<file path="config.mk">
export PLATFORM = asap7
export DESIGN_NAME = mem_stage_rv
export DESIGN_NICKNAME = d
export VERILOG_FILES = /design/src/rtl/mem_stage_rv.sv
export SDC_FILE = /design/constraint.sdc
export NUM_CORES = 1
export LEC_CHECK = 0
export BUFFER_PORTS_ARGS = -buffer_cell BUFx2_ASAP7_75t_R
export CAP_MARGIN = 5
export CORE_MARGIN = 2.5
export CORE_UTILIZATION = 52
export CORNER = WC
export CTS_CLUSTER_SIZE = 40
export DETAILED_ROUTE_END_ITERATION = 8
export PLACE_DENSITY = 0.83
export SYNTH_ARGS = -nofsm -noshare
export SYNTH_HDL_FRONTEND = slang
export SYNTH_SLANG_ARGS = --single-unit
</file>
<file path="constraint.sdc">
# times in ps, capacitances in fF
create_clock -name clock -period 640 [get_ports clock]
set_clock_uncertainty 20 [all_clocks]
set_input_delay 64 -clock clock [delete_from_list [all_inputs] [get_ports clock]]
set_output_delay 64 -clock clock [all_outputs]
set_load 1 [all_outputs]
</file>
<file path="src/rtl/mem_stage_rv.sv">
// Memory-access stage: issues RISC-V loads/stores over a req/ack data-memory port,
// formats load data and stalls the pipeline while an access is outstanding.
module mem_stage_rv #(
    parameter int unsigned ADDR_W   = 32,
    parameter int unsigned MAX_WAIT = 15
) (
    input  logic              clock,
    input  logic              reset,
    input  logic              memRead,
    input  logic              memWrite,
    input  logic [2:0]        funct3,
    input  logic [31:0]       ALUresult,
    input  logic [31:0]       writeData,
    input  logic              registerWrite,
    input  logic              memoryToRegister,
    input  logic [4:0]        writeRegister,
    output logic              dmemReq,
    output logic              dmemWe,
    output logic [ADDR_W-1:0] dmemAddr,
    output logic [31:0]       dmemWdata,
    output logic [3:0]        dmemWstrb,
    input  logic [31:0]       dmemRdata,
    input  logic              dmemAck,
    output logic              stall,
    output logic              accessFault,
    output logic              registerWriteOut,
    output logic              memoryToRegisterOut,
    output logic [31:0]       ALUresultOut,
    output logic [31:0]       readDataOut,
    output logic [4:0]        writeRegisterOut
);

    localparam int unsigned WW = (MAX_WAIT > 1) ? $clog2(MAX_WAIT) : 1;
    localparam logic [WW-1:0] WAIT_LAST = WW'(MAX_WAIT - 1);

    typedef enum logic [1:0] {IDLE, BUSY, DONE} state_t;

    state_t            state_q;
    logic              dmemReq_q, dmemWe_q, fault_q;
    logic [ADDR_W-1:0] addr_q;
    logic [31:0]       wdata_q, hold_q;
    logic [3:0]        wstrb_q;
    logic [2:0]        f3_q;
    logic [1:0]        lo_q;
    logic [WW-1:0]     wait_q;

    logic        access, isWrite, badF3, misalign, fault;
    logic [31:0] wdata_d, rfmt_d, wordAddr;
    logic [3:0]  wstrb_d;
    logic [7:0]  byteSel;
    logic [15:0] halfSel;

    // Request decode, store lane steering and fault detection from the current inputs
    always_comb begin
        access   = memRead | memWrite;
        isWrite  = memWrite & ~memRead;
        badF3    = (funct3 == 3'd3) || (funct3[2:1] == 2'b11);
        misalign = ((funct3[1:0] == 2'b01) && ALUresult[0]) ||
                   ((funct3 == 3'd2) && (ALUresult[1:0] != 2'b00));
        fault    = access & (badF3 | misalign);
        wordAddr = {ALUresult[31:2], 2'b00};
        wdata_d  = writeData;
        wstrb_d  = 4'b1111;
        case (funct3[1:0])
            2'b00: begin
                wdata_d = {4{writeData[7:0]}};
                wstrb_d = 4'b0001 << ALUresult[1:0];
            end
            2'b01: begin
                wdata_d = {2{writeData[15:0]}};
                wstrb_d = ALUresult[1] ? 4'b1100 : 4'b0011;
            end
            default: wstrb_d = 4'b1111;
        endcase
        if (!isWrite) wstrb_d = '0;
    end

    // Load formatting uses the latched size and byte offset, not the live inputs
    always_comb begin
        byteSel = dmemRdata[{lo_q, 3'b000} +: 8];
        halfSel = lo_q[1] ? dmemRdata[31:16] : dmemRdata[15:0];
        case (f3_q)
            3'd0:    rfmt_d = {{24{byteSel[7]}}, byteSel};
            3'd1:    rfmt_d = {{16{halfSel[15]}}, halfSel};
            3'd4:    rfmt_d = {24'd0, byteSel};
            3'd5:    rfmt_d = {16'd0, halfSel};
            default: rfmt_d = dmemRdata;
        endcase
    end

    always_ff @(posedge clock) begin
        if (reset) begin
            state_q   <= IDLE;
            dmemReq_q <= 1'b0;
            dmemWe_q  <= 1'b0;
            addr_q    <= '0;
            wdata_q   <= '0;
            wstrb_q   <= '0;
            f3_q      <= '0;
            lo_q      <= '0;
            wait_q    <= '0;
            hold_q    <= '0;
            fault_q   <= 1'b0;
        end else begin
            case (state_q)
                IDLE: begin
                    if (access && !fault) begin
                        addr_q    <= ADDR_W'(wordAddr);
                        dmemWe_q  <= isWrite;
                        wdata_q   <= wdata_d;
                        wstrb_q   <= wstrb_d;
                        f3_q      <= funct3;
                        lo_q      <= ALUresult[1:0];
                        wait_q    <= '0;
                        hold_q    <= '0;
                        fault_q   <= 1'b0;
                        dmemReq_q <= 1'b1;
                        state_q   <= BUSY;
                    end
                end
                BUSY: begin
                    if (dmemAck) begin
                        hold_q    <= dmemWe_q ? '0 : rfmt_d;
                        dmemReq_q <= 1'b0;
                        state_q   <= DONE;
                    end else if (wait_q == WAIT_LAST) begin
                        fault_q   <= 1'b1;
                        hold_q    <= '0;
                        dmemReq_q <= 1'b0;
                        state_q   <= DONE;
                    end else begin
                        wait_q <= wait_q + WW'(1);
                    end
                end
                DONE:    state_q <= IDLE;
                default: state_q <= IDLE;
            endcase
        end
    end

    assign dmemReq   = dmemReq_q;
    assign dmemWe    = dmemWe_q;
    assign dmemAddr  = addr_q;
    assign dmemWdata = wdata_q;
    assign dmemWstrb = wstrb_q;

    // The instruction holds in EX/MEM from IDLE through DONE, so faults and data are reported in DONE
    always_comb begin
        stall       = ((state_q == IDLE) && access && !fault) || (state_q == BUSY);
        accessFault = ((state_q == IDLE) && fault) || ((state_q == DONE) && fault_q);
        readDataOut = (state_q == DONE) ? hold_q : '0;
        registerWriteOut    = registerWrite & ~accessFault;
        memoryToRegisterOut = memoryToRegister;
        ALUresultOut        = ALUresult;
        writeRegisterOut    = writeRegister;
    end

endmodule

</file>
After elaboration in Yosys (flattened, before gate mapping):

Index checks and enable logic that the tools add are counted.

* add/subtract/negate cells: 1
* equal/unequal tests: 15
* shift operators: 2
* muxes and demuxes: 28
* bitwise logic cells: 7
* reduce and logical (&&, ||, !) cells: 22

Operators with widths (number)
* $mux W32: 5
* $pmux W32 S2: 2
* $pmux W32 S4: 1
* $shiftx A32 B6 Y8: 1
* $mux W4: 5
* $mux W16: 1
* $pmux W4 S2: 2
* $ne A2 B2 Y1 const B: 4
* $reduce_and A4 Y1: 2
* $logic_and A1 B1 Y1: 7
* $eq A3 B2 Y1 const B: 2
* $eq A3 B3 Y1 const B: 2
* $mux W1: 6
* $mux W2: 3
* $add A4 B1 Y4 const B: 1
* $eq A2 B1 Y1 const B: 2
* $eq A2 B2 Y1 const B: 2
* $eq A4 B4 Y1 const B: 1
* $logic_not A2 Y1: 2
* $logic_or A1 B1 Y1: 4
* $pmux W1 S2: 2
* $pmux W2 S2: 1
* $reduce_and A2 Y1: 2
* $reduce_bool A2 Y1: 2
* other kinds (9): 13

* flip-flop bits (word level): 112
* input bits: 111
* output and inout port bits: 143

Depth between registers and ports, before layout:

Gate-level depths: netlist (run 1).

* depth in word-level cells: 9
* gate-level depth with buffers: 8
* gate-level depth less buffers: 5

Least setup slack after synthesis (run 1):

OpenSTA, ideal clock, no wires.

* kind: register -> register
* start: register state_q[0]
* end: register hold_q[21]
* arrival: 413.0 ps
* required time: 590.2 ps
* path slack: 177.2 ps
* stages on the path, launching flop included: 9
* buffers on the path: 3
* clock period less this slack: 462.8 ps
* cell sequence: DFFHQNx1 BUFx2 INVx1 NAND2x1 OR3x1 OR2x2 BUFx2 BUFx3 OAI22x1

* cells in the longest elaborated chain, start to end: 3

RTL lines
* start, declared: RTL line 38 `state_t state_q;`
* start signal, assigned: RTL line 93 `state_q <= IDLE;`
* start signal, assigned: RTL line 118 `state_q <= BUSY;`
* start signal, assigned: RTL line 125 `state_q <= DONE;`
* $eq A2 B1 Y1 / $logic_not A2 Y1 (equally long branches): RTL line 105 `case (state_q)`
* $ne A3 B3 Y1 (no source line) (tied with other cells)
* $reduce_and A3 Y1 (no source line)
* end signal, assigned: RTL line 123 `hold_q <= dmemWe_q ? '0 : rfmt_d;`
* end, declared: RTL line 41 `logic [31:0] wdata_q, hold_q;`

Parallel ways exist; a longest one is shown, timed or not.
A chain may end at the register's enable or synchronous reset.

Worst setup path in the final report (run 1):

* start: register state_q[0]
* end: output port readDataOut[23]

* cells in the longest elaborated chain, start to end: 2

RTL lines
* $eq A2 B2 Y1: RTL line 151 `readDataOut = (state_q == DONE) ? hold_q : '0;`
* $mux W32: RTL line 151
* end, declared: RTL line 29 `output logic [31:0] readDataOut,`

Every way passes these cells.

==> flow_summary.json, run 1 <==
{
  "synthTopCellsByArea": "DFFHQNx1, BUFx2, OA211x2",
  "async_flop_share_pct": 0,
  "grt.total_usage_pct": 8.24,
  "die-width_um": 18.3,
  "holdBufCountCts": 20,
  "numCtsBuffers": 9,
  "grt_busiest_layer": "M2",
  "dpl.hpwl_mm": 1.91,
  "final_layout_size_suffix_gt1_share_pct": 53.7,
  "die_area_um2": 335,
  "post_drt_wl_per_cell_um": 2.38,
  "drt_iter0_drc": 134,
  "slew_viol_final": 0,
  "critPathRequiredTime_ps": 556,
  "syn2layout_area_growth_pct": 12.8,
  "slew_headroom_pct": 37.9,
  "die_h_um": 18.3,
  "first_global_vias": 6298,
  "viasPerCell": 6.76,
  "drtPass1Iterations": 4,
  "cap_violations": 0,
  "pre_cts_slack_ps": 102,
  "cp.arrival_ps": 474,
  "grt_remaining_overflow": 0,
  "power.density_nw_per_um2": 3840,
  "setup_violations": 0,
  "status": "completed",
  "grt_pass1_wl_mm": 3.51,
  "clock-sinks": 112,
  "final_nets": 1015,
  "synth_area_um2": 91.9,
  "ir_drop_uv": 1750,
  "path_clk_slew_ps": 55,
  "gp_congestion": 0.553,
  "grtUsagem2_pct": 15.8,
  "synth-seq-cells": 112,
  "postSynthCellCount": 788,
  "postSynthAreaPerCell_um2": 0.117,
  "ctsHtreeMaxLevel": 3,
  "min_period_ps": 558,
  "post-cts-setup-buffers": 0,
  "cts_max_path_buffers": 2,
  "yosysWarningCount": 1,
  "ctsResizeCount": 0,
  "ctsRootBufferMaster": "BUFx4",
  "critPathCaptureType": "primary output",
  "cp_max_fo": 17,
  "cts_tree": "built",
  "power.leakage_nw": 1280,
  "synth.top_cell.area_share_pct": 35.5,
  "ys_types": 31,
  "min_period_over_period_pct": 87.2,
  "grt_max_degree": 66,
  "finalHoldViolCount": 0,
  "use_m4_pct": 6.00,
  "fin_ws_ps": 81.9,
  "io_pins": 254,
  "synth_ff_type": "DFFHQNx1",
  "start_kind": "flip-flop",
  "grt_setup_unrepaired": "no",
  "finalSetupTns_ps": 0,
  "io_buffer_count": 239,
  "routed_wl_mm": 2.39,
  "clkLatencyLatePin_ps": 101,
  "row_count": 48,
  "critPathKind": "flip-flop to primary output",
  "hp-class": "input pin to flip-flop",
  "grt_util_m3_pct": 14.4,
  "seq_area_frac_synth_pct": 35.5,
  "final_antenna_net_count": 0,
  "tightest_slew_ps": 199,
  "max_freq_mhz": 1790,
  "num_vias": 6794,
  "start_util_pct": 53.6,
  "antenna_cells": 0,
  "drcViolationCount": 0,
  "whs_ps": 7.25,
  "power.total_w": 0.000398,
  "coreArea_um2": 171,
  "synth_top_cell_by_area": "DFFHQNx1",
  "fin_util_pct": 60.4
}
==> registers in the layout, indices dropped and copies added, names as in the netlist <==
register   count
dmemReq        1
hold_q        32
dmemWe         1
f3_q           3
lo_q           2
wait_q         4
dmemWstrb      4
dmemWdata     32
state_q        2
fault_q        1
dmemAddr      30
==> synth_stat cells (all sizes together) (3+ instances only) <==
cell type	instances
OA21	41
AND3	18
AND2	19
AO22	15
AO31	5
AO32	10
BUF	166
OR2	62
AND4	3
DFFHQN	112
OR3	14
OA211	70
OAI22	19
INV	117
NOR2	24
AOI21	4
AO21	28
NAND2	46
OR4	6
==> power breakdown <==
part / switching, W / internal (W) / total, W
clock network: 0.0000628 / 0.0000393 / 0.000102
logic: 0.0000519 / 0.0000569 / 0.000110
registers: 0.00000644 / 0.000180 / 0.000186
total: 0.000121 / 0.000276 / 0.000398
==> metrics by stage <==
| stage | instance area [um^2] | cells |
|---|---|---|
| after global placement | 99.4 | 967 |
| after CTS | 103 | 1003 |
| after detailed placement | 99.4 | 967 |
| after global routing | 104 | 1005 |
| final | 104 | 1005 |
| after floorplan | 91.9 | 789 |
==> area by class of cell <==
cell class	count	area [um^2]
clock buffers	10	1.36
clock inverters	6	1.30
flip-flops and latches	112	32.7
inverters	117	5.13
repair buffers	270	19.8
multi-input cells	392	40.5
well taps	96	2.80
fillers	891	67.8
tie cells	2	0.0875
==> path summary, 6_finish.rpt <==
kind                              from                         end  slack [ps]  cells past startpoint
min                      dmemRdata[12]     hold_q[12]$_SDFFE_PP0P_           7                      3
max reg2reg    state_q[1]$_SDFFE_PP0P_  dmemWdata[16]$_SDFFE_PP0P_         139                      5
max            state_q[0]$_SDFFE_PP0P_             readDataOut[23]          82                      5
min reg2reg  dmemWstrb[0]$_SDFFE_PP0P_   dmemWstrb[0]$_SDFFE_PP0P_          56                      1
==> logic make-up (layout without fill, tap and decap cells) <==
kind of cell / after synthesis / after routing / share of synthesized area, %
compound gates: 198 / 198 / 25.2
xor+xnor: 1 / 1 / 0.175
buf+inv: 283 / 403 / 20.4
flops: 112 / 112 / 35.5
other cells: 1 / 2 / 0.0476
simple gates: 193 / 193 / 18.7
==> layer usage <==
layer  vias to the layer above  wire, um
M6                           0         0
M1                        2700         -
M2                        3444       789
M5                           4       209
M4                         156       387
M3                         490      1000
M7                           -         0
==> critical path: stages (launching register included) <==
cell	delay, ps
DFFHQNx1	108
BUFx2	72
NAND2x1	34
BUFx2	83
NOR2x1	35
BUFx2	38
==> layout by cell type, fill, tap and decap left out, types with 2 or more instances in the layout <==
cell type  synthesis  layout
OR4x1              6       6
OAI22x1           19      19
TIELOx1            1       2
AND3x1            18      18
AOI21x1            4       4
OA211x2           70      70
DFFHQNx1         112     112
OR3x1             14      14
CKINVDCx8          0       3
AND2x2            19      19
NAND2x1           45      45
BUFx5              0       3
OR2x2             62      62
AO32x1            10      10
AO21x1            28      28
OAI21x1            2       2
AO31x2             5       5
INVx6              0       2
AND4x1             3       3
AO22x1            15      15
INVx1            117     116
BUFx2            115     267
BUFx4              0       9
OA21x2            41      41
NOR2x1            24      24
(Power assumes the default switching activity.)
==> run 2: changes to the inputs <==
ABC_AREA = 1   (was not set)
CORE_UTILIZATION = 53   (was 52)
==> flow_summary.json, run 2 <==
{
  "place_inst": 1127,
  "cp.arrival_ps": 465,
  "ctsHtreeMaxLevel": 3,
  "power.density_nw_per_um2": 3210,
  "synthTopCellsByArea": "DFFHQNx1, AOI21x1, OAI21x1",
  "setup_violations": 0,
  "grt_pass1_wl_mm": 4.25,
  "grt_setup_unrepaired": "no",
  "antenna_cells": 0,
  "slew_viol_final": 0,
  "grt_remaining_overflow": 0,
  "gp_congestion": 0.574,
  "critPathRequiredTime_ps": 556,
  "synth-seq-cells": 112,
  "numCtsBuffers": 9,
  "num_vias": 8374,
  "routed_wl_mm": 2.84,
  "first_global_vias": 7851,
  "mostFrequentLayoutCell": "BUFx2",
  "row_count": 50,
  "coreArea_um2": 185,
  "ctsRootBufferMaster": "BUFx4",
  "drt_iter0_drc": 175,
  "finalHoldViolCount": 0,
  "layout_common_cells": "BUFx2, INVx1, AOI21x1",
  "post-cts-setup-buffers": 0,
  "finalSetupTns_ps": 0,
  "clock-sinks": 112,
  "die_area_um2": 353,
  "die-width_um": 18.8,
  "regToRegSetupSlack_ps": 161,
  "critPathKind": "flip-flop to primary output",
  "yosysWarningCount": 1,
  "grt_max_degree": 75,
  "cts_tree": "built",
  "final_nets": 1269,
  "viasPerCell": 6.63,
  "nFillCells": 919,
  "clkLatencyLatePin_ps": 99,
  "status": "completed",
  "postSynthAreaPerCell_um2": 0.116,
  "min_period_ps": 549,
  "drtPass1Iterations": 4,
  "critPathCaptureType": "primary output",
  "dpl_cell_area_um2": 113,
  "synth_area_um2": 101,
  "cts_max_path_buffers": 2,
  "ys_types": 30,
  "min_period_over_period_pct": 85.8,
  "start_kind": "flip-flop",
  "cp_max_fo": 21,
  "slew_headroom_pct": 29.7,
  "final_layout_size_suffix_gt1_share_pct": 38.0,
  "grt.total_usage_pct": 9.54,
  "path_clk_slew_ps": 47,
  "postSynthCellCount": 871,
  "final_antenna_net_count": 0,
  "syn2layout_area_growth_pct": 22.9,
  "start_util_pct": 54.5,
  "max_freq_mhz": 1820,
  "ir_drop_uv": 1370,
  "yosysMostFrequentCell": "INVx1",
  "power.leakage_nw": 1520,
  "synth_top_cell_by_area": "DFFHQNx1",
  "die_h_um": 18.8,
  "seq_area_frac_synth_pct": 32.4,
  "synth.top_cell.area_share_pct": 32.4,
  "dpl.hpwl_mm": 2.07,
  "io_buffer_count": 239,
  "final_area_um2": 124,
  "yosys-top-cells-count": "INVx1, AOI21x1, DFFHQNx1",
  "io_pins": 254,
  "hp-class": "input pin to flip-flop",
  "post_drt_wl_per_cell_um": 2.25,
  "tightest_slew_ps": 225,
  "async_flop_share_pct": 0,
  "drcViolationCount": 0,
  "synth_ff_type": "DFFHQNx1",
  "stdcell_count": 1263,
  "cap_violations": 0
}
## run 2: final timing paths
kind | depth (start not counted) | end | startpoint
worst max-delay path | 4 | readDataOut[16] | state_q[1]$_SDFFE_PP0P_
worst min-delay path | 5 | hold_q[13]$_SDFFE_PP0P_ | dmemRdata[13]
worst max register to register | 6 | hold_q[2]$_SDFFE_PP0P_ | state_q[0]$_SDFFE_PP0P_
worst min register to register | 1 | dmemWstrb[0]$_SDFFE_PP0P_ | dmemWstrb[0]$_SDFFE_PP0P_
## run 2: area by class of cell
| class | instances | area, um^2 | share of cell area (%) |
|---|---|---|---|
| Clock buffer | 14 | 1.76 | 1.42 |
| Clock inverter | 2 | 0.190 | 0.153 |
| Inverter | 174 | 7.90 | 6.37 |
| Multi-Input combinational cell | 487 | 51.1 | 41.3 |
| Sequential cell | 112 | 32.7 | 26.4 |
| Tap cell | 100 | 2.92 | 2.35 |
| Tie cell | 2 | 0.0875 | 0.0706 |
| Timing Repair Buffer | 372 | 27.3 | 22.0 |
## run 2: where the power goes
part	switching (W)	internal (W)	total (W)
Combinational	0.0000682	0.0000487	0.000118
Sequential	0.00000711	0.000178	0.000185
Clock	0.0000539	0.0000413	0.0000952
Total	0.000129	0.000268	0.000399
## run 2: worst max-delay path: stages (launching register included)
cell and delay, ps:
DFFHQNx1 106, INVx1 87, BUFx3 83, AND3x1 53
BUFx2 31
## run 2: what timing repair did
item / CTS / global route
hold endpoints to repair: 69 / 8
gates resized for setup: 0 / 0
hold buffers: 112 / 8
## run 2: logic make-up after synthesis
family	count (synthesis)	share of synthesized area, %
AND/OR/NAND/NOR	176	16.7
AO/OA/AOI/OAI	311	34.0
buffers and inverters	271	16.9
other	1	0.0434
flip-flops	112	32.4
## run 2: metrics by stage
stage | setup slack, ps | total power [W] | hold WS [ps] | utilization (%)
final | 90.8 | 0.000399 | 4.67 | 67.0
after global routing | 69.1 | 0.000411 | 0.114 | 67.0
after CTS | 91.6 | 0.000398 | 0.0608 | 66.6
after detailed placement | 125 | 0.000299 | 57.1 | 61.2
after global placement | 132 | 0.000299 | 56.7 | 61.2
after floorplan | 238 | 0.000277 | 50.8 | -
## run 2: routing by layer
metal,global-route usage [%],wire [um],vias to the layer above
M2,17.8,884,4335
M7,0,0,-
M4,6.79,484,137
M1,-,-,3291
M5,3.82,175,6
M3,18.5,1290,605
M6,0.0349,0,0
